===== src/rtl/soc_fifo_arb_pkg.sv =====
// Shared types and helpers for the SoC FIFO write arbiter and its round-robin picker.
package soc_fifo_arb_pkg;

  typedef enum logic {
    ARB_IDLE = 1'b0,
    ARB_BUSY = 1'b1
  } arb_state_t;

  // Index width that stays legal for a single-entry set.
  function automatic int f_id_width(input int n);
    return (n > 1) ? $clog2(n) : 1;
  endfunction

endpackage


===== src/rtl/soc_rr_pick.sv =====
// Combinational round-robin picker: first set request at or after i_ptr, wrapping modulo p_num.
module soc_rr_pick
  import soc_fifo_arb_pkg::*;
#(
  parameter int p_num = 4,
  localparam int c_w = f_id_width(p_num)
) (
  input  logic [p_num-1:0] i_req,
  input  logic [c_w-1:0]   i_ptr,
  output logic             o_found,
  output logic [c_w-1:0]   o_idx
);

  logic [c_w-1:0] w_cand [p_num];

  // Candidate index for each offset from the pointer, folded back into 0..p_num-1.
  generate
    for (genvar gi = 0; gi < p_num; gi++) begin : g_cand
      logic [c_w:0] w_sum;
      assign w_sum = {1'b0, i_ptr} + (c_w + 1)'(gi);
      assign w_cand[gi] = (w_sum >= (c_w + 1)'(p_num)) ? c_w'(w_sum - (c_w + 1)'(p_num))
                                                        : c_w'(w_sum);
    end
  endgenerate

  always_comb begin
    o_found = 1'b0;
    o_idx   = '0;
    for (int k = p_num - 1; k >= 0; k--) begin
      if (i_req[w_cand[k]]) begin
        o_found = 1'b1;
        o_idx   = w_cand[k];
      end
    end
  end

endmodule


===== src/rtl/soc_fifo_wr_arbiter.sv =====
// Burst-locked round-robin arbiter sharing one FIFO write port between p_num_req producers.
module soc_fifo_wr_arbiter
  import soc_fifo_arb_pkg::*;
#(
  parameter int p_data_width = 8,
  parameter int p_num_req    = 4,
  parameter int p_max_burst  = 16
) (
  input  logic                                i_clk,
  input  logic                                i_rst,
  input  logic [p_num_req-1:0]                i_req_valid,
  input  logic [p_num_req*p_data_width-1:0]   i_req_data,
  input  logic [p_num_req-1:0]                i_req_last,
  output logic [p_num_req-1:0]                o_req_ready,
  input  logic                                i_fifo_full,
  output logic                                o_fifo_wr_en,
  output logic [p_data_width-1:0]             o_fifo_wr_data,
  output logic                                o_grant_valid,
  output logic [f_id_width(p_num_req)-1:0]    o_grant_id,
  output logic                                o_burst_trunc
);

  localparam int c_id_w  = f_id_width(p_num_req);
  localparam int c_cnt_w = (p_max_burst > 0) ? $clog2(p_max_burst + 1) : 1;

  arb_state_t          r_state;
  logic [c_id_w-1:0]   r_grant_id;
  logic [c_id_w-1:0]   r_rr_ptr;
  logic [c_cnt_w-1:0]  r_burst_cnt;
  logic                r_trunc;

  logic                w_pick_found;
  logic [c_id_w-1:0]   w_pick_idx;
  logic                w_busy;
  logic                w_acc;
  logic                w_last;
  logic                w_at_max;
  logic [c_id_w-1:0]   w_rr_next;
  logic [p_data_width-1:0] w_req_words [p_num_req];

  soc_rr_pick #(
    .p_num (p_num_req)
  ) u_pick (
    .i_req   (i_req_valid),
    .i_ptr   (r_rr_ptr),
    .o_found (w_pick_found),
    .o_idx   (w_pick_idx)
  );

  // Reset masks every output in its own cycle so an in-flight burst cannot write.
  assign w_busy   = (r_state == ARB_BUSY) && !i_rst;
  assign w_acc    = w_busy && !i_fifo_full && i_req_valid[r_grant_id];
  assign w_last   = i_req_last[r_grant_id];
  assign w_rr_next = (r_grant_id == c_id_w'(p_num_req - 1)) ? '0 : r_grant_id + 1'b1;

  generate
    for (genvar gi = 0; gi < p_num_req; gi++) begin : g_req
      assign w_req_words[gi] = i_req_data[gi*p_data_width +: p_data_width];
      assign o_req_ready[gi] = w_busy && !i_fifo_full && (r_grant_id == c_id_w'(gi));
    end
    if (p_max_burst > 0) begin : g_cap
      assign w_at_max = (r_burst_cnt == c_cnt_w'(p_max_burst - 1));
    end else begin : g_nocap
      assign w_at_max = 1'b0;
    end
  endgenerate

  assign o_fifo_wr_en   = w_acc;
  assign o_fifo_wr_data = i_rst ? '0 : w_req_words[r_grant_id];
  assign o_grant_valid  = w_busy;
  assign o_grant_id     = i_rst ? '0 : r_grant_id;
  assign o_burst_trunc  = r_trunc && !i_rst;

  always_ff @(posedge i_clk) begin
    if (i_rst) begin
      r_state     <= ARB_IDLE;
      r_grant_id  <= '0;
      r_rr_ptr    <= '0;
      r_burst_cnt <= '0;
      r_trunc     <= 1'b0;
    end else begin
      r_trunc <= 1'b0;
      if (r_state == ARB_IDLE) begin
        if (w_pick_found) begin
          r_grant_id  <= w_pick_idx;
          r_burst_cnt <= '0;
          r_state     <= ARB_BUSY;
        end
      end else if (w_acc) begin
        if (w_last || w_at_max) begin
          r_state     <= ARB_IDLE;
          r_burst_cnt <= '0;
          r_rr_ptr    <= w_rr_next;
          r_trunc     <= !w_last;
        end else begin
          r_burst_cnt <= r_burst_cnt + 1'b1;
        end
      end
    end
  end

endmodule


===== config.mk =====
export PLATFORM = asap7
export DESIGN_NAME = soc_fifo_wr_arbiter
export DESIGN_NICKNAME = d
export VERILOG_FILES = /design/src/rtl/soc_fifo_arb_pkg.sv /design/src/rtl/soc_rr_pick.sv /design/src/rtl/soc_fifo_wr_arbiter.sv
export SDC_FILE = /design/constraint.sdc
export NUM_CORES = 1
export LEC_CHECK = 0
export BUFFER_PORTS_ARGS = -buffer_cell BUFx2_ASAP7_75t_R
export CORE_MARGIN = 1
export CORE_UTILIZATION = 27
export CORNER = BC
export CTS_BUF_LIST = BUFx4_ASAP7_75t_R
export DETAILED_ROUTE_END_ITERATION = 16
export SLEW_MARGIN = 20
export SYNTH_ARGS = -nofsm -noshare
export SYNTH_HDL_FRONTEND = slang
export SYNTH_SLANG_ARGS = --single-unit

===== constraint.sdc =====
# times in ps, capacitances in fF
create_clock -name i_clk -period 344 [get_ports i_clk]
set_input_delay 17.2 -clock i_clk [delete_from_list [all_inputs] [get_ports i_clk]]
set_output_delay 17.2 -clock i_clk [all_outputs]
set_load 2 [all_outputs]

==> summary.log <==
qor: critical_path.worst-path-max-fanout 18
qor: sta.layout_worst_path_cycle_share 0.763
qor: critical_path.timing.critical_path.slowest_cell_delay 63 ps
qor: grt.grt_remaining_overflow 0
qor: critical_path.crit-reg2reg-capture r_burst_cnt[0]
qor: pwr.power.combinational.fraction 0.498
qor: critical_path.startpoint_type_of_the_worst_setup_path register
qor: floorplan.std_cell_rows 29
qor: critical_path.critPathArrivalTime 245 ps
qor: status.outcome completed
qor: grt.grt_pass1_vias 1525
qor: run.cap_viol_max_count 0
qor: sta.min_cycle_time_layout 263 ps
qor: detailed_routing.drtAntennaViolNets 0
qor: yosys.synth_nets 205
qor: sta.fin_tns_setup 0 ps
qor: clocking.cts.clk_slew.worst_paths 13 ps
qor: clocking.hold_buffers 0
qor: grt.global_route_wire_length_before_repair 695 um
qor: clocking.tritoncts.num_buffers 3
qor: pwr.totalPowerFinal 0.203 mW
qor: cells_and_area.layout_common_cells BUFx2 (59), AND2x2 (24), AO21x1 (23), INVx1 (17), OA211x2 (13)
qor: floorplan.chip_height 9.95 um
qor: sta.max-slew-margin-rel 0.704
qor: clocking.total_setup_buffers_inserted_after_cts 0
qor: detailed_routing.wl_per_cell 1.53 um
qor: cells_and_area.num_antenna_cells 0
qor: pwr.p_int 0.132 mW
qor: sta.worst_pin_slew 94.6 ps
qor: pwr.netSwitchingFraction 0.348
qor: yosys.avgSynthCellArea 0.105 um2
qor: floorplan.initial_core_util 0.276
qor: clocking.resize_count_post_cts 0
qor: floorplan.design.portCount 60
qor: critical_path.timing.critical_path.required 327 ps
qor: cells_and_area.fill_cells 326
qor: detailed_routing.route.m4.wl 31 um
qor: sta.timing_hold_violations_final 0
qor: pwr.cellLeakagePower 14.5 nW
qor: critical_path.crit_path_to o_fifo_wr_data[1]
qor: critical_path.critical_setup_path_class register to output pin
qor: detailed_routing.wirelength_m2 171 um
qor: clocking.number_of_levels_the_h_tree_was_split_into 1
qor: pwr.p_clk_frac 0.193
qor: worst_hold_path.classification_of_the_worst_slack_hold_path input pin to register
qor: detailed_routing.drt_pre_antenna_iters 4
qor: cells_and_area.layout_cell_share_with_drive_strength_beyond_1 0.583
qor: critical_path.timing.reg2reg.setup_slack 116 ps
qor: pwr.power.sequential.fraction 0.309
qor: critical_path.critical_path.slowest_cell DFFHQNx1
qor: floorplan.fp.dieArea 99.0 um2
qor: cells_and_area.nets 260
qor: grt.total_global_route_track_usage 0.0539
qor: yosys.netlist_area 17.1 um2
qor: yosys.synth-warning-count 1
qor: pwr.power_per_cell_area 8980 nW/um2
qor: placement.hpwl 347 um
qor: detailed_routing.drt-vias-per-instance 5.64
qor: detailed_routing.maxUsedRoutingLayer M5
qor: yosys.postSynthRegisterBits 11
qor: clocking.clk_path_buf_depth 2
qor: worst_hold_path.worstHoldPathCells 3
qor: clocking.cts_tree built
qor: detailed_routing.detailroute.wirelength.m3 182 um
qor: sta.fmaxAchievable 3.81 GHz
qor: pwr.netSwitchingPower 0.0707 mW
qor: sta.hold-worst-slack 12.9 ps
qor: sta.rsz0062_at_grt no
qor: pwr.ir_drop 1.62 mV
qor: clocking.cts_num_sinks 11
qor: clocking.root_buffer_selected_by_cts BUFx4
qor: cells_and_area.cell_area_after_layout 22.6 um2
qor: critical_path.setup.worst_path.end_class output pin
qor: sta.setup-violations-final 0
qor: grt.grt_start_max_net_pins 24
qor: critical_path.r2r.worst_path.cells 5
qor: cells_and_area.area_delta_synth_final 32.6%
qor: critical_path.crit-reg2reg-launch r_grant_id[1]
qor: detailed_routing.drc 0
qor: detailed_routing.initialDrtViolationCount 43
qor: critical_path.setup.worst_path.start r_grant_id[0]
qor: placement.port_buffers 59
qor: floorplan.dieWidth 9.95 um
qor: detailed_routing.totalWireLength 418 um
qor: floorplan.fp.coreArea 61.7 um2
qor: cells_and_area.mostFrequentLayoutCell BUFx2
qor: critical_path.cp_cell_sequence INVx1 > AO21x1 > OR2x2 > OA211x2 > BUFx2
qor: detailed_routing.routed-via-count 1546
qor: yosys.ys_types 30
qor: clocking.clkLatencyLatePin 37 ps
qor: sta.drv_slew 0
qor: sta.skew 2.17 ps
qor: placement.routability_driven_placement_congestion_ratio 0.533
qor: placement.postPlaceCellArea 22.3 um2
qor: yosys.synthesized_instance_count 162
qor: yosys.seq_total_area_yosys 0.188
## cell families after synthesis
family                 share of synthesized area
AND/OR/NAND/NOR                            0.379
AO/OA/AOI/OAI                              0.312
buffers and inverters                      0.102
flip-flops                                 0.188
XOR/XNOR                                  0.0197
## worst min path at each step
stage	startpoint	endpoint	slack, ps
after CTS	i_rst	r_grant_id[0]	13
after global routing	i_rst	r_grant_id[0]	14
after global placement	r_burst_cnt[4]	r_burst_cnt[4]	43
after floorplan	i_req_valid[3]	r_grant_id[0]	38
final	i_rst	r_grant_id[0]	13
after detailed placement	r_burst_cnt[4]	r_burst_cnt[4]	42
## power by group through the flow
stage               logic [mW]  registers [mW]  clock network (mW)
floorplan               0.0850          0.0607                   0
global placement         0.102          0.0644                   0
detailed placement       0.102          0.0643                   0
CTS                      0.102          0.0628              0.0397
global route             0.106          0.0633              0.0416
finish                   0.101          0.0628              0.0391
## cells in the mapped netlist (all sizes together)
| master | n | share of area |
|---|---|---|
| AND2 | 24 | 0.12 |
| AND3 | 7 | 0.038 |
| AND4 | 2 | 0.012 |
| AO21 | 23 | 0.12 |
| AO221 | 1 | 0.0085 |
| AO32 | 1 | 0.0068 |
| AOI211 | 1 | 0.010 |
| AOI22 | 1 | 0.0085 |
| BUF | 10 | 0.055 |
| DFFHQN | 11 | 0.19 |
| INV | 18 | 0.047 |
| NAND2 | 8 | 0.041 |
| NOR2 | 8 | 0.044 |
| NOR3 | 1 | 0.0094 |
| OA21 | 7 | 0.042 |
| OA211 | 13 | 0.089 |
| OA22 | 1 | 0.0085 |
| OAI21 | 3 | 0.021 |
| OR2 | 9 | 0.046 |
| OR3 | 4 | 0.021 |
| OR4 | 7 | 0.044 |
| XNOR2 | 1 | 0.010 |
| XOR2 | 1 | 0.0094 |
## metrics by stage
step,setup WS [ps],cells,utilization
after global placement,120,270,0.361
after detailed placement,116,270,0.361
final,81.5,274,0.367
after floorplan,160,162,-
after global routing,74.1,274,0.367
after CTS,83.8,274,0.367
## critical path: cells and delay by family (launching register included)
family / cells / cell delay (ps)
buffers and inverters: 2 / 70
AND/OR/NAND/NOR: 1 / 16
AO/OA/AOI/OAI: 2 / 53
flip-flops: 1 / 63
## registers in the layout, indices dropped and copies added (netlist names)
signal       count
r_burst_cnt      5
r_grant_id       2
r_trunc          1
r_rr_ptr         2
r_state          1
## layout make-up
cell class / instances / area (um2) / area share
Timing Repair Buffer: 60 / 4.45 / 0.197
Multi-Input combinational cell: 123 / 12.1 / 0.535
Sequential cell: 11 / 3.21 / 0.142
Clock buffer: 3 / 0.306 / 0.0135
Inverter: 18 / 0.802 / 0.0354
Clock inverter: 1 / 0.0583 / 0.00258
Tap cell: 58 / 1.69 / 0.0747
## per-layer routing
metal,track usage,up-vias
M1,-,665
M2,0.124,741
M3,0.0952,97
M4,0.0211,43
M5,0.0242,0
M6,0,0
M7,0,-
No activity file was read; power rests on OpenSTA's default activity.
